Note: the PDK is modified. The flow below ran on IHP SG13G2 with a modified .lib file, in which the cells' delays, pin capacitances and power were randomly rescaled. The results are therefore not those of the original IHP SG13G2. The other PDK files (.lef, .gds, wire RC) are unchanged.

[src/rtl/fetch_queue_pkg.sv]
// Shared fetch-stage types and constants, plus the codebase-wide defines
// (BASE_ADDRESS, NOP_INST, MEM_READ, MEM_WIDTH_W) used by the fetch front end.
`ifndef BASE_ADDRESS
`define BASE_ADDRESS 32'h0000_0000
`endif
`ifndef NOP_INST
`define NOP_INST 32'h0000_0000
`endif
`ifndef MEM_READ
`define MEM_READ 1'b0
`endif
`ifndef MEM_WIDTH_W
`define MEM_WIDTH_W 2'b10
`endif

package fetch_queue_pkg;

  typedef struct packed {
    logic [31:0] pc;
    logic [31:0] inst;
  } fetch_entry_t;

  localparam logic [31:0] NopInst = `NOP_INST;

  function automatic logic [31:0] word_align(input logic [31:0] addr);
    return {addr[31:2], 2'b00};
  endfunction

endpackage

[src/rtl/fetch_fifo.sv]
// Small circular FIFO of {pc, inst} entries with push/pop/flush and an occupancy count.
module fetch_fifo
  import fetch_queue_pkg::*;
#(
  parameter int unsigned DEPTH = 4,
  localparam int unsigned CW = $clog2(DEPTH + 1)
) (
  input  logic          clock,
  input  logic          reset,
  input  logic          push,
  input  fetch_entry_t  push_entry,
  input  logic          pop,
  input  logic          flush,
  output fetch_entry_t  head,
  output logic [CW-1:0] count,
  output logic          full,
  output logic          empty
);

  localparam int unsigned PW = (DEPTH > 1) ? $clog2(DEPTH) : 1;

  fetch_entry_t mem [DEPTH];
  logic [PW-1:0] rd_ptr;
  logic [PW-1:0] wr_ptr;
  logic          do_pop;

  function automatic logic [PW-1:0] ptr_inc(input logic [PW-1:0] p);
    return (p == PW'(DEPTH - 1)) ? '0 : p + PW'(1);
  endfunction

  assign empty  = (count == '0);
  assign full   = (count == CW'(DEPTH));
  assign do_pop = pop && !empty;
  assign head   = mem[rd_ptr];

  always_ff @(posedge clock or posedge reset) begin
    if (reset) begin
      rd_ptr <= '0;
      wr_ptr <= '0;
      count  <= '0;
    end else if (flush) begin
      rd_ptr <= '0;
      wr_ptr <= '0;
      count  <= '0;
    end else begin
      if (push) wr_ptr <= ptr_inc(wr_ptr);
      if (do_pop) rd_ptr <= ptr_inc(rd_ptr);
      count <= count + CW'(push) - CW'(do_pop);
    end
  end

  // Payload storage needs no reset; count/pointers gate its visibility.
  always_ff @(posedge clock) begin
    if (push && !flush) mem[wr_ptr] <= push_entry;
  end

  // The issue rule reserves a slot for every in-flight word.
  assert property (@(posedge clock) disable iff (reset) !(push && full));

endmodule

[src/rtl/fetch_queue.sv]
// Fetch front end: streams sequential PCs to imem and queues (pc, inst) pairs for decode.
// Optional FETCH_STATS_EN adds stat_fetched / stat_flushed counters.
`ifndef BASE_ADDRESS
`define BASE_ADDRESS 32'h0000_0000
`endif

module fetch_queue
  import fetch_queue_pkg::*;
#(
  parameter int unsigned DEPTH    = 4,
  parameter logic [31:0] RESET_PC = `BASE_ADDRESS
) (
  input  logic        clock,
  input  logic        reset,
  input  logic        redirect_valid,
  input  logic [31:0] redirect_pc,
  output logic        imem_req,
  output logic [31:0] imem_addr,
  input  logic [31:0] imem_data,
  output logic        dec_valid,
  input  logic        dec_ready,
  output logic [31:0] dec_pc,
  output logic [31:0] dec_inst
`ifdef FETCH_STATS_EN
  ,
  output logic [31:0] stat_fetched,
  output logic [31:0] stat_flushed
`endif
);

  localparam int unsigned CW = $clog2(DEPTH + 1);

  logic [31:0]   fetch_pc;
  logic [31:0]   inflight_pc;
  logic          inflight;
  logic          kill;
  logic [CW-1:0] count;
  logic          full;
  logic          empty;
  logic          push;
  logic          pop;
  fetch_entry_t  head;
  fetch_entry_t  push_entry;

  // Issue only when the FIFO can absorb every word already requested.
  assign imem_req  = !reset && !redirect_valid && !full &&
                     ((int'(count) + int'(inflight)) < int'(DEPTH));
  assign imem_addr = fetch_pc;

  assign push       = inflight && !kill && !redirect_valid;
  assign push_entry = '{pc: inflight_pc, inst: imem_data};
  assign pop        = dec_valid && dec_ready;

  assign dec_valid = !empty;
  assign dec_pc    = dec_valid ? head.pc : 32'h0000_0000;
  assign dec_inst  = dec_valid ? head.inst : NopInst;

  fetch_fifo #(
    .DEPTH (DEPTH)
  ) u_fifo (
    .clock      (clock),
    .reset      (reset),
    .push       (push),
    .push_entry (push_entry),
    .pop        (pop),
    .flush      (redirect_valid),
    .head       (head),
    .count      (count),
    .full       (full),
    .empty      (empty)
  );

  always_ff @(posedge clock or posedge reset) begin
    if (reset) begin
      fetch_pc    <= word_align(RESET_PC);
      inflight_pc <= '0;
      inflight    <= 1'b0;
      kill        <= 1'b0;
    end else begin
      inflight <= imem_req;
      kill     <= redirect_valid;
      if (redirect_valid) begin
        fetch_pc <= word_align(redirect_pc);
      end else if (imem_req) begin
        inflight_pc <= fetch_pc;
        fetch_pc    <= fetch_pc + 32'd4;
      end
    end
  end

`ifdef FETCH_STATS_EN
  logic [31:0] flush_drop;

  // A head popped in the redirect cycle was consumed, not discarded.
  assign flush_drop = 32'(count) - 32'(pop) + 32'(inflight && !kill);

  always_ff @(posedge clock or posedge reset) begin
    if (reset) begin
      stat_fetched <= '0;
      stat_flushed <= '0;
    end else begin
      if (push) stat_fetched <= stat_fetched + 32'd1;
      if (redirect_valid) stat_flushed <= stat_flushed + flush_drop;
    end
  end
`endif

endmodule
[config.mk]
export PLATFORM = ihp-sg13g2
export DESIGN_NAME = fetch_queue
export DESIGN_NICKNAME = d
export VERILOG_FILES = /design/src/rtl/fetch_queue_pkg.sv /design/src/rtl/fetch_fifo.sv /design/src/rtl/fetch_queue.sv
export SDC_FILE = /design/constraint.sdc
export NUM_CORES = 1
export LEC_CHECK = 0
export ABC_CLOCK_PERIOD_IN_PS = 3450
export BUFFER_PORTS_ARGS = -buffer_cell sg13g2_buf_2
export CELL_PAD_IN_SITES_DETAIL_PLACEMENT = 2
export CELL_PAD_IN_SITES_GLOBAL_PLACEMENT = 2
export CORE_ASPECT_RATIO = 1.1
export CORE_MARGIN = 22
export CORE_UTILIZATION = 47
export CTS_CLUSTER_DIAMETER = 40
export DETAILED_ROUTE_END_ITERATION = 10
export GPL_TIMING_DRIVEN = 0
export LIB_FILES = /design/modified/sg13g2_stdcell_typ_1p20V_25C.lib
export PLACE_DENSITY = 0.94
export SLEW_MARGIN = 40
export SYNTH_ARGS = -nofsm -noshare
export SYNTH_HDL_FRONTEND = slang
export SYNTH_SLANG_ARGS = --single-unit
[constraint.sdc]
create_clock -name clock -period 3.45 [get_ports clock]
set_input_delay 0.69 -clock clock [delete_from_list [all_inputs] [get_ports clock]]
set_output_delay 0.69 -clock clock [all_outputs]
set_load 0.05 [all_outputs]
[ihp-sg13g2_excerpts/config.mk]
# Some lines of ihp-sg13g2/config.mk
# The design's config.mk overrides what is set with ?=.
export DONT_USE_CELLS += \
sg13g2_lgcp_1 \
sg13g2_sighold \
sg13g2_slgcp_1 \
sg13g2_dfrbp_2
export CORE_MARGIN ?= 17.5
export PLACE_DENSITY ?= 0.65
export MIN_ROUTING_LAYER    ?= Metal2
export MAX_ROUTING_LAYER    ?= Metal5
[ihp-sg13g2_excerpts/tech.lef]
# Some lines of ihp-sg13g2/lef/sg13g2_tech.lef
LAYER Metal2
  TYPE ROUTING ;
  DIRECTION VERTICAL ;
  PITCH 0.48 ;
  WIDTH 0.20 ;
END Metal2
LAYER Metal3
  TYPE ROUTING ;
  DIRECTION HORIZONTAL ;
  PITCH 0.42 ;
  WIDTH 0.20 ;
END Metal3
LAYER Metal4
  TYPE ROUTING ;
  DIRECTION VERTICAL ;
  PITCH 0.48 ;
  WIDTH 0.20 ;
END Metal4
LAYER Metal5
  TYPE ROUTING ;
  DIRECTION HORIZONTAL ;
  PITCH 0.42 ;
  WIDTH 0.20 ;
END Metal5
# Some lines of ihp-sg13g2/lef/sg13g2_stdcell.lef
SITE CoreSite
  CLASS CORE ;
  SIZE 0.48 BY 3.78 ;
END CoreSite
[ihp-sg13g2_excerpts/setRC.tcl]
# Some lines of ihp-sg13g2/setRC.tcl
# Resistance in kohm and capacitance in pF, per um of wire. Final timing uses extracted values instead.
set_layer_rc -layer Metal2 -resistance 2.53519E-03 -capacitance 1.69121E-04
set_layer_rc -layer Metal3 -resistance 1.54329E-03 -capacitance 1.82832E-04
set_layer_rc -layer Metal4 -resistance 6.31424E-04 -capacitance 1.66454E-04
set_layer_rc -layer Metal5 -resistance 6.84051E-04 -capacitance 8.57431E-05
set_wire_rc -signal -resistance 2.07259E-03 -capacitance 1.73072E-04
set_wire_rc -clock -resistance 2.48603E-03 -capacitance 1.44812E-04
[ihp-sg13g2_excerpts/modified/cells.lib]
/* modified .lib: these are not the original PDK's values */
/* Excerpt of the modified library that the flow read. It holds, for a selection of cell families,
   the type with the most instances after synthesis of run 1. It also covers part of the worst setup
   path after synthesis of run 1. Delay tables are given for some arcs of that path, cut to the rows
   and columns near its slews and loads. Further tables are examples, with their first few index
   points only. Everything else is left out. */
/* /design/modified/sg13g2_stdcell_typ_1p20V_25C.lib (modified) */
library (sg13g2_stdcell_typ_1p20V_25C) {
  delay_model : table_lookup;
  capacitive_load_unit (1,pf);
  leakage_power_unit : "1pW";
  time_unit : "1ns";
  voltage_unit : "1V";
  nom_voltage : 1.2;
  power_lut_template (POWER_7x7ds1) {
    variable_1 : input_transition_time;
    variable_2 : total_output_net_capacitance;
  }
  lu_table_template (TIMING_DELAY_7x7ds1) {
    variable_1 : input_net_transition;
    variable_2 : total_output_net_capacitance;
  }
  power_lut_template (passive_POWER_7x1ds1) {
    variable_1 : input_transition_time;
  }
  cell (sg13g2_a22oi_1) {
    area : 10.8486;
    cell_leakage_power : 79.153;
    pin (Y) {
      direction : "output";
      function : "!((A1*A2)+(B1*B2))";
      timing () {
        related_pin : "A1";
        timing_sense : negative_unate;
        timing_type : combinational;
        cell_rise (TIMING_DELAY_7x7ds1) {
          index_1 ("0.0186, 0.0966");
          index_2 ("0.001, 0.0234, 0.039");
          values ( \
            "0.0513715, 0.176272, 0.261954", \
            "0.0779266, 0.207913, 0.293949" \
          );
        }
      }
    }
    pin (A1) {
      direction : "input";
      capacitance : 0.00251392;
      rise_capacitance : 0.00249526;
      fall_capacitance : 0.00253259;
    }
    pin (A2) {
      direction : "input";
      capacitance : 0.00250751;
      rise_capacitance : 0.00254912;
      fall_capacitance : 0.00246591;
    }
    pin (B1) {
      direction : "input";
      capacitance : 0.00246067;
      rise_capacitance : 0.00257179;
      fall_capacitance : 0.00234957;
    }
    pin (B2) {
      direction : "input";
      capacitance : 0.00244247;
      rise_capacitance : 0.00249382;
      fall_capacitance : 0.00239112;
    }
  }
  cell (sg13g2_and2_1) {
    area : 9.072;
    cell_leakage_power : 126.601;
    pin (X) {
      direction : "output";
      function : "(A*B)";
      timing () {
        related_pin : "A";
        timing_sense : positive_unate;
        timing_type : combinational;
        cell_rise (TIMING_DELAY_7x7ds1) {
          index_1 ("0.0186, 0.0966");
          index_2 ("0.001, 0.0234, 0.039");
          values ( \
            "0.0397785, 0.0810492, 0.107271", \
            "0.0590923, 0.100947, 0.127123" \
          );
        }
      }
      internal_power () {
        related_pin : "B";
        rise_power (POWER_7x7ds1) {
          index_1 ("0.0186, 0.0966");
          index_2 ("0.001, 0.0234");
          values ( \
            "0.0135087, 0.0142044", \
            "0.0130825, 0.0137053" \
          );
        }
      }
    }
    pin (A) {
      direction : "input";
      capacitance : 0.00261884;
      rise_capacitance : 0.0026207;
      fall_capacitance : 0.00261696;
    }
    pin (B) {
      direction : "input";
      capacitance : 0.0026122;
      rise_capacitance : 0.00266718;
      fall_capacitance : 0.00255722;
    }
  }
  cell (sg13g2_buf_1) {
    area : 7.2576;
    cell_leakage_power : 94.8726;
    pin (X) {
      direction : "output";
      function : "A";
    }
    pin (A) {
      direction : "input";
      capacitance : 0.00185598;
      rise_capacitance : 0.00188004;
      fall_capacitance : 0.00183192;
    }
  }
  cell (sg13g2_buf_2) {
    area : 9.072;
    pin (X) {
      direction : "output";
      function : "A";
      timing () {
        related_pin : "A";
        timing_sense : positive_unate;
        timing_type : combinational;
        cell_fall (TIMING_DELAY_7x7ds1) {
          index_1 ("0.0186, 0.0966, 0.174");
          index_2 ("0.001, 0.0468");
          values ( \
            "0.0427334, 0.0857976", \
            "0.0681301, 0.112104", \
            "0.0848274, 0.130135" \
          );
        }
      }
    }
    pin (A) {
      direction : "input";
      capacitance : 0.00214779;
      rise_capacitance : 0.00218366;
      fall_capacitance : 0.00211193;
    }
  }
  cell (sg13g2_dfrbpq_1) {
    area : 48.9888;
    cell_leakage_power : 464.57;
    pin (Q) {
      direction : "output";
      function : "IQ";
      timing () {
        related_pin : "CLK";
        timing_sense : non_unate;
        timing_type : rising_edge;
        cell_rise (TIMING_DELAY_7x7ds1) {
          index_1 ("0.0186, 0.0966, 0.174");
          index_2 ("0.001, 0.0234");
          values ( \
            "0.117234, 0.166167", \
            "0.145412, 0.194776", \
            "0.164664, 0.213938" \
          );
        }
      }
    }
    pin (CLK) {
      direction : "input";
      capacitance : 0.00279738;
      rise_capacitance : 0.00299904;
      fall_capacitance : 0.0025621;
      internal_power () {
        rise_power (passive_POWER_7x1ds1) {
          index_1 ("0.0186, 0.0966");
          values ( \
            "0.0217622, 0.0210012" \
          );
        }
      }
    }
    pin (D) {
      direction : "input";
      capacitance : 0.00143382;
      rise_capacitance : 0.00142363;
      fall_capacitance : 0.00144402;
    }
    pin (RESET_B) {
      direction : "input";
      capacitance : 0.00513753;
      rise_capacitance : 0.00514756;
      fall_capacitance : 0.00512916;
    }
    ff (IQ,IQN) {
      clear : "RESET_B'";
      clocked_on : "CLK";
      next_state : "D";
    }
  }
  cell (sg13g2_inv_1) {
    area : 5.4432;
    cell_leakage_power : 39.692;
    pin (Y) {
      direction : "output";
      function : "!(A)";
      timing () {
        related_pin : "A";
        timing_sense : negative_unate;
        timing_type : combinational;
        cell_rise (TIMING_DELAY_7x7ds1) {
          index_1 ("0.0186, 0.0966");
          index_2 ("0.0234, 0.039, 0.0648, 0.108");
          values ( \
            "0.0933866, 0.140951, 0.219467, 0.350796", \
            "0.140117, 0.189576, 0.268346, 0.399793" \
          );
        }
      }
    }
    pin (A) {
      direction : "input";
      capacitance : 0.00206456;
      rise_capacitance : 0.00210182;
      fall_capacitance : 0.00202731;
    }
  }
  cell (sg13g2_mux2_1) {
    area : 18.144;
    cell_leakage_power : 184.754;
    pin (X) {
      direction : "output";
      function : "(!S*A0)+(S*A1)";
      timing () {
        related_pin : "A0";
        timing_sense : positive_unate;
        timing_type : combinational;
        cell_rise (TIMING_DELAY_7x7ds1) {
          index_1 ("0.0186, 0.0966, 0.174");
          index_2 ("0.001, 0.0234, 0.039");
          values ( \
            "0.0521009, 0.0986729, 0.127947", \
            "0.0755211, 0.122313, 0.15165", \
            "0.0914583, 0.138839, 0.16827" \
          );
        }
      }
      internal_power () {
        related_pin : "S";
        rise_power (POWER_7x7ds1) {
          index_1 ("0.0186, 0.0966, 0.174");
          index_2 ("0.001, 0.0234, 0.039");
          values ( \
            "0.0132521, 0.0138078, 0.0138479", \
            "0.0131187, 0.0136462, 0.0137315", \
            "0.0130732, 0.0134973, 0.0135872" \
          );
        }
      }
    }
    pin (A0) {
      direction : "input";
      capacitance : 0.00269713;
      rise_capacitance : 0.00273832;
      fall_capacitance : 0.00265594;
    }
    pin (A1) {
      direction : "input";
      capacitance : 0.00279807;
      rise_capacitance : 0.00283909;
      fall_capacitance : 0.00275705;
    }
    pin (S) {
      direction : "input";
      capacitance : 0.0048988;
      rise_capacitance : 0.00494369;
      fall_capacitance : 0.00485391;
    }
  }
  cell (sg13g2_nand2_1) {
    area : 7.2576;
    cell_leakage_power : 48.7474;
    pin (Y) {
      direction : "output";
      function : "!(A*B)";
      timing () {
        related_pin : "B";
        timing_sense : negative_unate;
        timing_type : combinational;
        cell_fall (TIMING_DELAY_7x7ds1) {
          index_1 ("0.0186, 0.0966");
          index_2 ("0.001, 0.0234, 0.039");
          values ( \
            "0.0227896, 0.0833138, 0.124708", \
            "0.0388014, 0.107289, 0.149193" \
          );
        }
      }
    }
    pin (A) {
      direction : "input";
      capacitance : 0.00225103;
      rise_capacitance : 0.00228356;
      fall_capacitance : 0.00221849;
    }
    pin (B) {
      direction : "input";
      capacitance : 0.00232293;
      rise_capacitance : 0.0024149;
      fall_capacitance : 0.00223096;
    }
  }
  cell (sg13g2_nor2b_1) {
    area : 9.072;
    cell_leakage_power : 83.3651;
    pin (Y) {
      direction : "output";
      function : "!(A+!B_N)";
    }
    pin (A) {
      direction : "input";
      capacitance : 0.0026896;
      rise_capacitance : 0.00275759;
      fall_capacitance : 0.00262161;
    }
    pin (B_N) {
      direction : "input";
      capacitance : 0.00208466;
      rise_capacitance : 0.00211244;
      fall_capacitance : 0.00205688;
    }
  }
  cell (sg13g2_nor3_2) {
    area : 16.3296;
    pin (Y) {
      direction : "output";
      function : "!(A+B+C)";
      timing () {
        related_pin : "A";
        timing_sense : negative_unate;
        timing_type : combinational;
        cell_rise (TIMING_DELAY_7x7ds1) {
          index_1 ("0.0186, 0.0966, 0.174");
          index_2 ("0.001, 0.0468");
          values ( \
            "0.0642348, 0.252552", \
            "0.0872992, 0.277721", \
            "0.100993, 0.297719" \
          );
        }
      }
    }
    pin (A) {
      direction : "input";
      capacitance : 0.00529891;
      rise_capacitance : 0.0052384;
      fall_capacitance : 0.00535943;
    }
    pin (B) {
      direction : "input";
      capacitance : 0.00529166;
      rise_capacitance : 0.00529014;
      fall_capacitance : 0.00529316;
    }
    pin (C) {
      direction : "input";
      capacitance : 0.0051261;
      rise_capacitance : 0.0052837;
      fall_capacitance : 0.0049685;
    }
  }
  cell (sg13g2_o21ai_1) {
    area : 9.072;
    cell_leakage_power : 105.111;
    pin (Y) {
      direction : "output";
      function : "!((A1+A2)*B1)";
      timing () {
        related_pin : "A1";
        timing_sense : negative_unate;
        timing_type : combinational;
        cell_rise (TIMING_DELAY_7x7ds1) {
          index_1 ("0.0186, 0.0966");
          index_2 ("0.001, 0.0234");
          values ( \
            "0.0521364, 0.174429", \
            "0.0743717, 0.199705" \
          );
        }
      }
    }
    pin (A1) {
      direction : "input";
      capacitance : 0.00252866;
      rise_capacitance : 0.00259813;
      fall_capacitance : 0.00245919;
    }
    pin (A2) {
      direction : "input";
      capacitance : 0.00250545;
      rise_capacitance : 0.00264566;
      fall_capacitance : 0.00236525;
    }
    pin (B1) {
      direction : "input";
      capacitance : 0.00240722;
      rise_capacitance : 0.00247472;
      fall_capacitance : 0.00233973;
    }
  }
  cell (sg13g2_or4_1) {
    area : 14.5152;
    cell_leakage_power : 63.2956;
    pin (X) {
      direction : "output";
      function : "(A+B+C+D)";
      timing () {
        related_pin : "A";
        timing_sense : positive_unate;
        timing_type : combinational;
        cell_rise (TIMING_DELAY_7x7ds1) {
          index_1 ("0.0186, 0.0966, 0.174");
          index_2 ("0.001, 0.0234");
          values ( \
            "0.0439075, 0.0891742", \
            "0.0719095, 0.117077", \
            "0.0912594, 0.137229" \
          );
        }
      }
    }
    pin (A) {
      direction : "input";
      capacitance : 0.00214792;
      rise_capacitance : 0.00215885;
      fall_capacitance : 0.00213698;
    }
    pin (B) {
      direction : "input";
      capacitance : 0.00207263;
      rise_capacitance : 0.00210177;
      fall_capacitance : 0.00204351;
    }
    pin (C) {
      direction : "input";
      capacitance : 0.00204544;
      rise_capacitance : 0.00208776;
      fall_capacitance : 0.00200314;
    }
    pin (D) {
      direction : "input";
      capacitance : 0.0019773;
      rise_capacitance : 0.00206385;
      fall_capacitance : 0.00189075;
    }
  }
  cell (sg13g2_tiehi) {
    area : 7.2576;
    cell_leakage_power : 51.0982;
    pin (L_HI) {
      direction : "output";
      function : "1";
    }
  }
  cell (sg13g2_xor2_1) {
    area : 14.5152;
    cell_leakage_power : 125.676;
    pin (X) {
      direction : "output";
      function : "(A^B)";
      timing () {
        related_pin : "A";
        timing_sense : non_unate;
        timing_type : combinational;
        cell_rise (TIMING_DELAY_7x7ds1) {
          index_1 ("0.0186, 0.0966");
          index_2 ("0.001, 0.0234");
          values ( \
            "0.0387593, 0.12584", \
            "0.0576441, 0.147686" \
          );
        }
      }
    }
    pin (A) {
      direction : "input";
      capacitance : 0.00608999;
      rise_capacitance : 0.00616247;
      fall_capacitance : 0.00601749;
    }
    pin (B) {
      direction : "input";
      capacitance : 0.00544375;
      rise_capacitance : 0.00552978;
      fall_capacitance : 0.00535772;
    }
  }
}
The following results are with the modified .lib, not the original.
After elaboration in Yosys (flattened, before gate mapping)
Memories as Yosys holds them, arrays and structs flattened.
Cells that the tools add are included.
{ "totals": {"inputBits": 68, "elab_cells": 50, "output_inout_bits": 98, "n_memories": 1, "ram_bits": 256, "reg_bits": 73} }
{ "classes": {"n_addsub": 6, "magnitude_cmp": 1, "n_eq_ne": 3, "muxes": 13, "reduce_logical": 18, "bitwise_logic": 1} }
{ "mem_list": {"columns": ["memory", "depth", "width", "rd", "rd_ports_with_merged_regs", "wr", "line", "rtl"], "rows": [
  ["u_fifo.mem", 4, 64, 1, 0, 1, "fetch_fifo.sv:22", "fetch_entry_t mem [DEPTH];"]
]} }
{ "op_table": {"columns": ["operator", "n"], "rows": [
  ["$mux W32", 4],
  ["$add A32 B3 Y32 const B", 1],
  ["$mux W2", 6],
  ["$logic_and A1 B1 Y1", 8],
  ["$reduce_bool A2 Y1", 3],
  ["$logic_not A1 Y1", 5],
  ["$add A2 B1 Y2 const B", 2],
  ["$add A3 B1 Y4", 1],
  ["$eq A2 B2 Y1 const B", 2],
  ["$lt A4 B3 Y1 const B", 1],
  ["$add A3 B1 Y3", 1],
  ["$eq A3 B3 Y1 const B", 1],
  ["$logic_not A3 Y1", 1],
  ["$mux W3", 1],
  ["$sub A3 B1 Y3", 1],
  ["$mux W1", 2],
  ["$reduce_and A2 Y1", 1],
  ["$not A1 Y1", 1]
]} }

Logic depth before layout (Yosys ltp)
Gate-level depths: netlist of run 1.
{ "logic_depth": {"ltp_word": 6, "ltp_mapped": 9, "ltp_nobuf": 5} }

Hierarchy
From an unflattened synthesis of run 1, not the netlist that was laid out.
{ "unflattened": {"cells_unflattened": 1069, "hier_area_um2": 28168.0} }
{ "modules_own_cells": {"columns": ["module", "seq_area_each_um2", "cells_each", "instances", "area_each_um2"], "rows": [
  ["fetch_fifo", 12884.1, 675, 1, 21966.9],
  ["fetch_queue", 3037.3, 394, 1, 6201.1]
]} }

Worst setup path before layout of run 1
Ideal clock, no wire load.
{ "synth_timing": {"path_type": "input -> output", "from": "input redirect_valid", "to": "output imem_req", "required_time_ns": 2.760, "arrival_time_ns": 1.195, "path_buffers": 3, "setup_slack_ns": 1.565, "cell_stages": 6, "path_cell_list": "buf_2 nor3_2 nand2_1 buf_4 buf_1 inv_1"} }
{ "synth_between": {"elab_chain_cells": 4} }
{ "synth_lines": {"columns": ["item", "line", "rtl"], "rows": [
  ["start, declared", "fetch_queue.sv:15", "input logic redirect_valid,"],
  ["$logic_not A1 Y1", "fetch_queue.sv:46", "assign imem_req = !reset && !redirect_valid && !full &&"],
  ["$logic_and A1 B1 Y1 (3 in a row)", "fetch_queue.sv:46", null],
  ["end, declared", "fetch_queue.sv:17", "output logic imem_req,"]
]} }
Every way passes these cells.

Worst setup path after layout of run 1
Same ends and word-level chain as after synthesis.

The excerpt's cells in the synthesized netlist of run 1
{ "synth_cell_usage": {"columns": ["lib_cell", "n", "area_um2"], "rows": [
  ["dfrbpq_1", 317, 15529.4],
  ["mux2_1", 275, 4989.6],
  ["and2_1", 66, 598.8],
  ["buf_1", 59, 428.2],
  ["o21ai_1", 42, 381.0],
  ["nand2_1", 40, 290.3],
  ["buf_2", 28, 254.0],
  ["nor2b_1", 15, 136.1],
  ["inv_1", 13, 70.8],
  ["xor2_1", 9, 130.6],
  ["a22oi_1", 7, 75.9],
  ["or4_1", 6, 87.1],
  ["nor3_2", 2, 32.7],
  ["tiehi", 1, 7.3],
  ["types not in the excerpt (22)", 227, 4528.7],
  ["total", 1107, 27540.5]
]} }

Slew, load and delay along the worst setup path after synthesis of run 1
Ideal clock, no wire load.
{ "synth_path_start": {"path_type": "input -> output", "input_arrival_ns": 0.6900} }
{ "synth_path_arcs": {"columns": ["lib_cell", "pins", "edge_in_out", "in_slew_ns", "fanout", "output_load_pF", "cell_delay_ns"], "rows": [
  ["buf_2", "A->X", "fall->fall", 0.0000, 6, 0.0211, 0.0555],
  ["nor3_2", "A->Y", "fall->rise", 0.0311, 2, 0.0048, 0.0837],
  ["nand2_1", "B->Y", "rise->fall", 0.0621, 1, 0.0029, 0.0372],
  ["buf_4", "A->X", "fall->fall", 0.0220, 4, 0.0162, 0.0522],
  ["buf_1", "A->X", "fall->fall", 0.0193, 10, 0.0229, 0.0749],
  ["inv_1", "A->Y", "fall->rise", 0.0549, 2, 0.0514, 0.2014]
]} }
{ "synth_capture": {"arrival_time_ns": 1.1950, "required_time_ns": 2.7600, "setup_slack_ns": 1.5650} }

The following results are with the modified .lib, not the original.
==> results of run 1 <==
logic make-up (layout without fill, tap and decap cells):
| logic type | Yosys count | count (layout) | share of synthesized area, % |
|---|---|---|---|
| compound gates | 57 | 57 | 1.97 |
| xor+xnor | 13 | 13 | 0.685 |
| buf+inv | 147 | 510 | 6.15 |
| flops | 317 | 317 | 56.4 |
| mux | 337 | 337 | 26.7 |
| other cells | 2 | 252 | 0.0527 |
| simple gates | 234 | 234 | 8.06 |
through the flow:
stage	total power [uW]	hold WS, ns	util (%)	setup WS [ns]
after floorplan	12300	0.212	-	1.33
after global placement	12500	0.218	53.6	0.641
after detailed placement	12600	0.219	54.6	1.31
after CTS	19600	0.225	62.8	1.24
after global routing	19900	0.229	62.8	1.19
final	19700	0.223	62.8	1.22
where the power goes:
group / switching [uW] / total (uW) / internal [uW]
combinational: 631 / 1470 / 836
sequential: 212 / 11200 / 11000
clock: 1520 / 6960 / 5440
total: 2370 / 19700 / 17300
metal layers:
metal	GRT usage, %	vias up	part of all wire (%)
Metal2	33.7	5927	58
Metal3	17.6	258	39
Metal5	0	-	0
Metal1	-	5222	-
Metal4	0.715	0	3.0
flip-flops by register name, summed over array words and instances (netlist names):
signal         cells
u_fifo.mem       248
imem_addr         30
inflight_pc       30
u_fifo.count       3
u_fifo.rd_ptr      2
u_fifo.wr_ptr      2
inflight           1
kill               1
Yosys cell counts, drive strengths merged:
master | number | area (sq um)
mux2 | 275 | 4990
nor2 | 13 | 98.0
a221oi | 1 | 14.5
and3 | 3 | 38.1
nor2b | 15 | 136
nand3 | 34 | 308
or3 | 2 | 25.4
xor2 | 9 | 131
nand2b | 3 | 27.2
a21o | 2 | 25.4
dfrbpq | 317 | 15500
nor4 | 8 | 109
and2 | 66 | 599
buf | 133 | 1620
nor3 | 10 | 105
and4 | 9 | 131
tielo | 1 | 7.26
xnor2 | 4 | 58.1
o21ai | 42 | 381
a22oi | 7 | 75.9
or2 | 4 | 36.3
a21oi | 5 | 45.4
nand2 | 40 | 290
inv | 14 | 78.0
nand4 | 21 | 229
tiehi | 1 | 7.26
or4 | 6 | 87.1
mux4 | 62 | 2360
worst paths after layout:
path,endpoint,slack (ns),from,cells past startpoint
max in group asynchronous,imem_addr[5],2.12,reset,6
worst max register to register,inflight_pc[16],2.15,u_fifo.count[0],10
worst max-delay path,imem_req,1.22,redirect_valid,9
worst min register to register,u_fifo.mem[1][38],0.22,u_fifo.mem[1][38],1
min in group asynchronous,inflight_pc[19],0.77,reset,3
worst min-delay path,u_fifo.mem[1][38],0.22,u_fifo.mem[1][38],1
layout make-up:
type	instances	area, sq um
fillers	2885	21400
flip-flops and latches	317	15500
multi-input cells	641	10300
clock buffers	118	4650
repair buffers	237	2010
tie cells	252	1830
plain buffers	133	1620
clock inverters	8	87.1
inverters	14	78.0
==> out/results.md, run 1 <==
| Item | Value |
| --- | --- |
| Floorplan Core Area | 57500 sq um |
| Drt first-iter violations | 697 |
| Number of buffer cells added on primary ports | 159 |
| Count of final setup violators | 0 |
| Relative slew margins | 84.9% |
| Gp weighted congestion | 0.544 |
| Number of global-route vias before repair | 12486 |
| Violations in the final reports | fanout limit |
| Category of cells accounting for the largest share of critical-path delay | buffers and inverters |
| Sinks on the clock net | 317 |
| Synthesis Warnings | 1 |
| Largest clock skew in the final design | 0.0171 ns |
| Final Instance Count excl. Fillers | 1720 |
| Metal4 Wirelength | 2350 um |
| Number of distinct library cells after synthesis | 36 |
| TritonCTS clock tree | built |
| F_max | 0.448 GHz |
| First drt pass iteration count | 5 |
| DIE HEIGHT | 298 um |
| Detail-routed via count per cell | 6.63 |
| RSZ-0062 raised after global routing | false |
| Highest net fanout along the worst path | 8 |
| Number of inserted diodes | 0 |
| Number of hold violations in the final report | 0 |
| Synthesized instance count | 1107 |
| Commonest cells after routing, fill and taps aside | sg13g2_dfrbpq_1 (317), sg13g2_mux2_1 (275), sg13g2_tiehi (248), sg13g2_buf_2 (187), sg13g2_buf_1 (137) |
| Number of max-fanout violations in the final report | 1 |
| Worst voltage drop across the vdd grid | 7.27 mV |
| H-tree lvl count | 4 |
| Worst Tran Pin Value | 0.378 ns |
| Post-synthesis sequential element count | 317 |
| Number of max-cap violations | 0 |
| Period minus WS final | 2.23 ns |
| Initial core utilization | 47.9% |
| Share of layout cells above drive strength 1 | 21.4% |
| # placed instances | 1593 |
| Per-instance average area after synthesis | 24.9 sq um |
| Maximum clock path buffer count | 3 |
| Worst-path cell with the longest stage delay | sg13g2_nor3_2 |
| Net count of the finished layout | 1744 |
| Setup TNS Final | 0 ns |
| Required time reported for the critical path endpoint | 2.76 ns |
| Clock tree root driver cell | sg13g2_buf_8 |
| DR WL Metal3 | 31200 um |
| Post-DP Area | 31400 sq um |
| Floorplan die area | 81900 sq um |
| Post-synth design cell area | 27500 sq um |
| Type of the setup path with the least slack | in -> out |
| Skew-Pair Late Insertion Delay | 0.25 ns |
| Clock slew at the register clock pins of the worst setup and hold paths | 0.02 ns |
| Hold-fix buffers at CTS | 0 |
| Tapcells inserted | 0 |
| Number of max-slew violations in the final report | 0 |
| Sequence of cells on the critical path | buf_2, buf_2, nor3_2, nand2_1, buf_4, buf_1, buf_1, inv_1, buf_2 |
| Drc violations | 0 |
| Critical Path Start Type | input pin |
| Horizontal extent of the die | 275 um |
| Type of the worst min-delay path | reg -> reg |
| Detailed-route via count | 11407 |
| Global-route wire length before repair | 115000 um |
| Area growth from synthesis to layout | 31.1% |
| Detail Route Antenna Nets | 0 |
| Total detailed-routing wirelength | 79300 um |
| Result of the run | complete, but fails checks |
| Data arrival, critical path | 1.54 ns |
| Total power divided by cell area | 545 nW/um^2 |
| Cell seen most often among critical-path stages | sg13g2_buf_2 |
| Portion of the post-synthesis area used by sequential elements | 56.4% |
| Most common cell after layout, fill and taps aside | sg13g2_dfrbpq_1 |
| Type of destination of the critical path | output pin |
| Post-CTS Setup Inserts | 0 |
| Pin count of the biggest net entering global routing | 17 |
| Standby leakage power | 1.43 uW |
| Antenna violations before repair | 0 |
| Average wire per standard cell | 46.1 um |
| Final clock period utilization by the worst path | 64.7% |
| Area of all placed cells without fillers | 36100 sq um |
| Metal2 Routed Length | 45700 um |
| Worst path max stage delay | 0.17 ns |
| Cell Rows | 66 |
| Number of buffers added by the clock tree synthesis step | 80 |
| Detail Placement HPWL | 49200 um |
| Crit path buf inv count | 7 |
| All-layer global routing usage | 12.5% |
| Sum of overflow across all layers after global routing | 0 |
| Number of cells upsized or downsized after cts | 0 |
| Num ports | 166 |
Power figures use the tool's default switching activity.
==> run 2: changes to the inputs <==
--- a/config.mk
+++ b/config.mk
@@ -5,18 +5,18 @@
 export SDC_FILE = /design/constraint.sdc
 export NUM_CORES = 1
 export LEC_CHECK = 0
-export ABC_CLOCK_PERIOD_IN_PS = 3450
+export ABC_CLOCK_PERIOD_IN_PS = 1900
 export BUFFER_PORTS_ARGS = -buffer_cell sg13g2_buf_2
 export CELL_PAD_IN_SITES_DETAIL_PLACEMENT = 2
 export CELL_PAD_IN_SITES_GLOBAL_PLACEMENT = 2
 export CORE_ASPECT_RATIO = 1.1
 export CORE_MARGIN = 22
-export CORE_UTILIZATION = 47
+export CORE_UTILIZATION = 40
 export CTS_CLUSTER_DIAMETER = 40
 export DETAILED_ROUTE_END_ITERATION = 10
 export GPL_TIMING_DRIVEN = 0
 export LIB_FILES = /design/modified/sg13g2_stdcell_typ_1p20V_25C.lib
-export PLACE_DENSITY = 0.94
+export PLACE_DENSITY = 0.86
 export SLEW_MARGIN = 40
 export SYNTH_ARGS = -nofsm -noshare
 export SYNTH_HDL_FRONTEND = slang
==> constraint.sdc (replaced) <==
create_clock -name clock -period 1.9 [get_ports clock]
set_input_delay 0.38 -clock clock [delete_from_list [all_inputs] [get_ports clock]]
set_output_delay 0.38 -clock clock [all_outputs]
set_load 0.05 [all_outputs]
The following results are with the modified .lib, not the original.
==> run 2 against run 1 <==
Against the previous run: the flow still finishes with violations (fanout limit); non-clock buffer count stayed put; worst setup slack worse by 1.1 ns; first-iteration DRC count is 31% lower; die area is 15% higher; via count is 5.6% lower; combinational power is 75% higher; register-to-register slack worse by 1.4 ns; sequential power is 82% higher; clock power is 110% higher; sequential share of layout area is 1.0 points lower; design area is 2.4% higher; highest routed layer unchanged.
==> out/results.md, run 2 (synthesis gave the netlist of run 1 again) <==
| Item | Value |
| --- | --- |
| Number of buffers added by the clock tree synthesis step | 86 |
| Final setup slack of the worst path | 0.121 ns |
| Cell internal pwr | 33200 uW |
| Highest net fanout along the worst path | 8 |
| Net count of the finished layout | 1750 |
| Relative slew margins | 86.9% |
| Number of max-slew violations in the final report | 0 |
| Critical Path Start Type | flop |
| Sinks on the clock net | 317 |
| Gp weighted congestion | 0.529 |
| DR WL Metal3 | 29500 um |
| Detailed-route via count | 10764 |
| Net Switching | 4320 uW |
| Data arrival, critical path | 1.40 ns |
| Cell Rows | 72 |
| Floorplan die area | 93900 sq um |
| Fillers | 3722 |
| Final clock period utilization by the worst path | 93.6% |
| Startpoint of the most critical register-to-register path | u_fifo.count[1] |
| DIE HEIGHT | 319 um |
| Skew-Pair Late Insertion Delay | 0.25 ns |
| Type of the worst min-delay path | in -> reg |
| Commonest cells after routing, fill and taps aside | sg13g2_dfrbpq_1 (317), sg13g2_mux2_1 (275), sg13g2_tiehi (248), sg13g2_buf_2 (189), sg13g2_buf_1 (135) |
| RSZ-0062 raised after global routing | false |
| F_max | 0.562 GHz |
| Proportion of power drawn by combinational gates | 6.9% |
| Metal4 Wirelength | 1350 um |
| Type of destination of the critical path | output pin |
| Number of max-fanout violations in the final report | 1 |
| All-layer global routing usage | 9.99% |
| Number of global-route vias before repair | 12068 |
| Period minus WS final | 1.78 ns |
| H-tree lvl count | 4 |
| Post-CTS Setup Inserts | 0 |
| Detail Route Antenna Nets | 0 |
| Total power divided by cell area | 1010 nW/um^2 |
| First drt pass iteration count | 4 |
| Worst hold start | redirect_valid |
| Clock tree root driver cell | sg13g2_buf_8 |
| Fraction of power consumed by the clock network | 38.8% |
| Area of all placed cells without fillers | 37000 sq um |
| Net Sw Frac | 11.5% |
| Worst Tran Pin Value | 0.327 ns |
| Standby leakage power | 1.97 uW |
| Number of hold violations in the final report | 0 |
| Horizontal extent of the die | 294 um |
| Result of the run | complete, but fails checks |
| Number of buffer cells added on primary ports | 159 |
| Detail Placement HPWL | 48500 um |
| Antenna violations before repair | 0 |
| CP startpoint | u_fifo.rd_ptr[0] |
| Metal2 Routed Length | 40900 um |
| Worst voltage drop across the vdd grid | 30.8 mV |
| Register ranked first by flip-flop count | u_fifo.mem |
| Reg power frac | 54.3% |
| Largest clock skew in the final design | 0.00442 ns |
| Pin count of the biggest net entering global routing | 17 |
| TritonCTS clock tree | built |
| Sum of overflow across all layers after global routing | 0 |
| Clock slew at the register clock pins of the worst setup and hold paths | 0.01 ns |
| Area growth from synthesis to layout | 34.2% |
| Type of the setup path with the least slack | reg -> out |
| Worst slack, placed | 0.326 ns |
| Flip-flop count of the largest register after layout | 248 |
| Most common cell after layout, fill and taps aside | sg13g2_dfrbpq_1 |
| Hold-fix buffers at CTS | 0 |
| Share of layout cells above drive strength 1 | 22.5% |
| Total Power Consumption | 37500 uW |
| Violations in the final reports | fanout limit |
| Number of max-cap violations | 0 |
| Maximum clock path buffer count | 3 |
| Detail-routed via count per cell | 6.18 |
| Tapcells inserted | 0 |
| Global-route wire length before repair | 105000 um |
| Required time reported for the critical path endpoint | 1.52 ns |
| Number of inserted diodes | 0 |
| Drc violations | 0 |
| Average wire per standard cell | 41.2 um |
| Count of final setup violators | 0 |
| Floorplan Core Area | 68100 sq um |
| Initial core utilization | 40.5% |
| Setup TNS Final | 0 ns |
| Drt first-iter violations | 481 |
| Post-DP Area | 31400 sq um |
| Total detailed-routing wirelength | 71800 um |
| Num ports | 166 |
## run 2: per-stage QoR
| stage | instances | hold slack (ns) | util (%) |
|---|---|---|---|
| finish | 1742 | 0.213 | 54.3 |
| global route | 1742 | 0.181 | 54.3 |
| CTS | 1742 | 0.186 | 54.3 |
| detailed placement | 1594 | 0.219 | 46.1 |
| global placement | 1516 | 0.218 | 45.2 |
| floorplan | 1357 | 0.212 | - |
## run 2: worst paths after layout
check | depth (start not counted) | slack [ns] | endpoint
worst max-delay path | 7 | 0.12 | dec_pc[12]
worst min-delay path | 1 | 0.21 | kill
worst max register to register | 10 | 0.71 | inflight_pc[10]
worst min register to register | 1 | 0.22 | u_fifo.mem[2][21]
max in group asynchronous | 5 | 0.89 | imem_addr[14]
min in group asynchronous | 3 | 0.58 | inflight_pc[19]
## run 2: cell type report
type                       count  area, sq um  share of cell area, %
tie                          252         1830                   4.95
multi-input combinational    641        10300                   27.9
clock buffer                 135         5450                   14.7
inverter                      14         78.0                  0.211
clock inverter                13          142                  0.383
timing repair buffer         237         2010                   5.44
buffer                       133         1620                   4.37
sequential                   317        15500                   42.0
## run 2: power by group through the flow
stage | Clock [uW] | Combinational, uW | Sequential (uW)
2_1_floorplan | 0 | 1840 | 20400
3_3_place_gp | 0 | 2400 | 20400
3_5_place_dp | 0 | 2500 | 20400
4_1_cts | 14600 | 2570 | 20400
5_1_grt | 14900 | 2730 | 20400
6_report | 14500 | 2570 | 20400
## run 2: timing repair
action	4_1_cts	5_1_grt
hold endpoints to repair	0	0
resized for setup	0	2
setup endpoints to repair	0	6
## run 2: critical path, cell delays in order (launching register included)
cell and delay (ns):
sg13g2_dfrbpq_1 0.12, sg13g2_buf_2 0.07, sg13g2_buf_1 0.16, sg13g2_buf_2 0.13, sg13g2_buf_1 0.27, sg13g2_mux4_1 0.25
sg13g2_and2_1 0.06, sg13g2_buf_2 0.09
## run 2: routing by layer
layer	up-vias	global-route usage [%]	part of all wire [%]
Metal5	-	0	0
Metal4	0	0.219	1.9
Metal3	172	14.7	41
Metal2	5355	26.2	57
Metal1	5237	-	-
==> run 3: changes to the inputs <==
--- a/config.mk
+++ b/config.mk
@@ -5,18 +5,19 @@
 export SDC_FILE = /design/constraint.sdc
 export NUM_CORES = 1
 export LEC_CHECK = 0
-export ABC_CLOCK_PERIOD_IN_PS = 1900
+export ABC_CLOCK_PERIOD_IN_PS = 2000
 export BUFFER_PORTS_ARGS = -buffer_cell sg13g2_buf_2
 export CELL_PAD_IN_SITES_DETAIL_PLACEMENT = 2
 export CELL_PAD_IN_SITES_GLOBAL_PLACEMENT = 2
 export CORE_ASPECT_RATIO = 1.1
 export CORE_MARGIN = 22
-export CORE_UTILIZATION = 40
+export CORE_UTILIZATION = 44
 export CTS_CLUSTER_DIAMETER = 40
 export DETAILED_ROUTE_END_ITERATION = 10
 export GPL_TIMING_DRIVEN = 0
 export LIB_FILES = /design/modified/sg13g2_stdcell_typ_1p20V_25C.lib
-export PLACE_DENSITY = 0.86
+export PLACE_DENSITY = 0.89
+export SETUP_SLACK_MARGIN = 0.2
 export SLEW_MARGIN = 40
 export SYNTH_ARGS = -nofsm -noshare
 export SYNTH_HDL_FRONTEND = slang
==> constraint.sdc (replaced) <==
create_clock -name clock -period 2 [get_ports clock]
set_input_delay 0.4 -clock clock [delete_from_list [all_inputs] [get_ports clock]]
set_output_delay 0.4 -clock clock [all_outputs]
set_load 0.05 [all_outputs]
The following results are with the modified .lib, not the original.
==> run 3 against run 2 <==
Against the previous run: the run still ends with fanout limit unresolved; via count up 0.52%; non-clock buffer count unchanged; hold slack better by 0.0088 ns; sequential power down 5%; clock-buffer cell count down 27; register-to-register slack better by 0.06 ns; global-route usage up 0.98 points; utilization up 3.6 points; sequential share of layout area up 1.1 points; clock skew up 0.0036 ns; final cell count down 1.8%; worst setup slack better by 0.24 ns.
==> out/results.md, run 3 (synthesis gave the netlist of run 1 again) <==
| Item | Value |
| --- | --- |
| Result of the run | complete, but fails checks |
| Violations in the final reports | fanout limit |
| TritonCTS clock tree | built |
| Highest net fanout along the worst path | 8 |
| Pin count of the biggest net entering global routing | 17 |
| Count of final setup violators | 0 |
| First drt pass iteration count | 5 |
| Period minus WS final | 1.64 ns |
| Type of the worst min-delay path | reg -> reg |
| Relative slew margins | 90.2% |
| Horizontal extent of the die | 283 um |
| Type of the setup path with the least slack | reg -> out |
| Total detailed-routing wirelength | 72600 um |
| Worst path max stage delay | 0.14 ns |
| Required time reported for the critical path endpoint | 1.60 ns |
| Multi-input logic area | 10300 sq um |
| Worst-path cell with the longest stage delay | sg13g2_buf_1 |
| Sum of overflow across all layers after global routing | 0 |
| Floorplan die area | 86600 sq um |
| Total power divided by cell area | 931 nW/um^2 |
| H-tree lvl count | 4 |
| Proportion of power drawn by combinational gates | 7.4% |
| DR WL Metal3 | 29300 um |
| Cell seen most often among critical-path stages | sg13g2_buf_2 |
| Net Switching | 3870 uW |
| Antenna violations before repair | 0 |
| Metal4 Wirelength | 1690 um |
| Fillers | 3292 |
| Final Instance Count excl. Fillers | 1711 |
| Skew-Pair Late Insertion Delay | 0.25 ns |
| Number of max-fanout violations in the final report | 1 |
| Floorplan Core Area | 62100 sq um |
| Num ports | 166 |
| Setup TNS Final | 0 ns |
| Sequence of cells on the critical path | buf_4, nor3_2, inv_1, buf_1, buf_2, buf_1, buf_2, and2_1, buf_2 |
| Worst slack, placed | 0.403 ns |
| Register ranked first by flip-flop count | u_fifo.mem |
| Global-route wire length before repair | 107000 um |
| Number of global-route vias before repair | 11978 |
| Fraction of power consumed by the clock network | 34.8% |
| Worst voltage drop across the vdd grid | 26.4 mV |
| RSZ-0062 raised after global routing | false |
| Clock slew at the register clock pins of the worst setup and hold paths | 0.02 ns |
| Largest clock skew in the final design | 0.00804 ns |
| Crit path buf inv count | 7 |
| Metal2 Routed Length | 41600 um |
| Gp weighted congestion | 0.542 |
| Cell internal pwr | 29600 uW |
| # placed instances | 1594 |
| Standby leakage power | 1.68 uW |
| Final clock period utilization by the worst path | 82.0% |
| Worst Tran Pin Value | 0.246 ns |
| Post-CTS Setup Inserts | 0 |
| Cell Rows | 69 |
| Data arrival, critical path | 1.24 ns |
| Detail Placement HPWL | 48100 um |
| Detailed-route via count | 10820 |
| DIE HEIGHT | 306 um |
| Global routing Metal3 resource utilization | 15.7% |
| Post-layout util | 57.9% |
| Metal4 usage | 0.299% |
| Number of buffer cells added on primary ports | 159 |
| F_max | 0.610 GHz |
| Register-to-register setup slack | 0.77 ns |
| Number of max-slew violations in the final report | 0 |
| Type of destination of the critical path | output pin |
| Commonest cells after routing, fill and taps aside | sg13g2_dfrbpq_1 (317), sg13g2_mux2_1 (275), sg13g2_tiehi (248), sg13g2_buf_2 (195), sg13g2_buf_1 (128) |
| Detail Route Antenna Nets | 0 |
| Reg power frac | 57.8% |
| Tapcells inserted | 0 |
| Clock tree root driver cell | sg13g2_buf_8 |
| Hold-fix buffers at CTS | 0 |
| Sinks on the clock net | 317 |
| Drt first-iter violations | 558 |
| Net Sw Frac | 11.6% |
| Detail-routed via count per cell | 6.32 |
| Number of inserted diodes | 0 |
| Drc violations | 0 |
| Net count of the finished layout | 1745 |
| Flip-flop count of the largest register after layout | 248 |
| Number of cells upsized or downsized after cts | 4 |
| Total area of sequential cells | 15500 sq um |
| Area growth from synthesis to layout | 30.6% |
| Share of layout cells above drive strength 1 | 21.6% |
| Most common cell after layout, fill and taps aside | sg13g2_dfrbpq_1 |
| Most Crowded Layer GR | Metal2 |
| Number of hold violations in the final report | 0 |
| All-layer global routing usage | 11.0% |
| Average wire per standard cell | 42.4 um |
| Final setup slack of the worst path | 0.360 ns |
| Maximum clock path buffer count | 3 |
| Category of cells accounting for the largest share of critical-path delay | buffers and inverters |
| Global-route track usage on Metal2 | 29.5% |
| Number of buffers added by the clock tree synthesis step | 81 |
| Initial core utilization | 44.4% |
| Critical Path Start Type | flop |
| Number of max-cap violations | 0 |
## run 3: worst paths after layout
| check | start | end | depth (start not counted) |
|---|---|---|---|
| setup / recovery | u_fifo.count[2] | dec_pc[15] | 9 |
| hold / removal | u_fifo.mem[3][31] | u_fifo.mem[3][31] | 1 |
| setup reg to reg | u_fifo.count[0] | inflight_pc[27] | 11 |
| hold reg to reg | u_fifo.mem[3][31] | u_fifo.mem[3][31] | 1 |
| max in group asynchronous | reset | imem_addr[2] | 5 |
| min in group asynchronous | reset | inflight_pc[4] | 3 |
## run 3: power groups by stage
stage               combinational (uW)  sequential (uW)  clock [uW]
finish                            2470            19400       11700
global route                      2610            19400       12000
CTS                               2460            19400       11700
detailed placement                2370            19400           0
global placement                  2270            19400           0
floorplan                         1750            19400           0
## run 3: routing by layer
layer | part of all wire, % | vias up
Metal3 | 40 | 197
Metal4 | 2.3 | 0
Metal1 | - | 5207
Metal5 | 0 | -
Metal2 | 57 | 5416
## run 3: final cells by class
| class | instances | share of cell area [%] |
|---|---|---|
| sequential | 317 | 43.2 |
| multi-input combinational | 641 | 28.6 |
| clock buffer | 108 | 12.5 |
| timing repair buffer | 237 | 5.64 |
| tie | 252 | 5.08 |
| buffer | 133 | 4.49 |
| clock inverter | 9 | 0.272 |
| inverter | 14 | 0.222 |
## run 3: metrics by stage
step           hold WS [ns]  area [sq um]  total power (uW)
5_1_grt               0.200         36000             34000
3_5_place_dp          0.219         31400             21800
4_1_cts               0.216         36000             33500
6_report              0.222         36000             33500
3_3_place_gp          0.218         30800             21600
2_1_floorplan         0.212         29400             21100
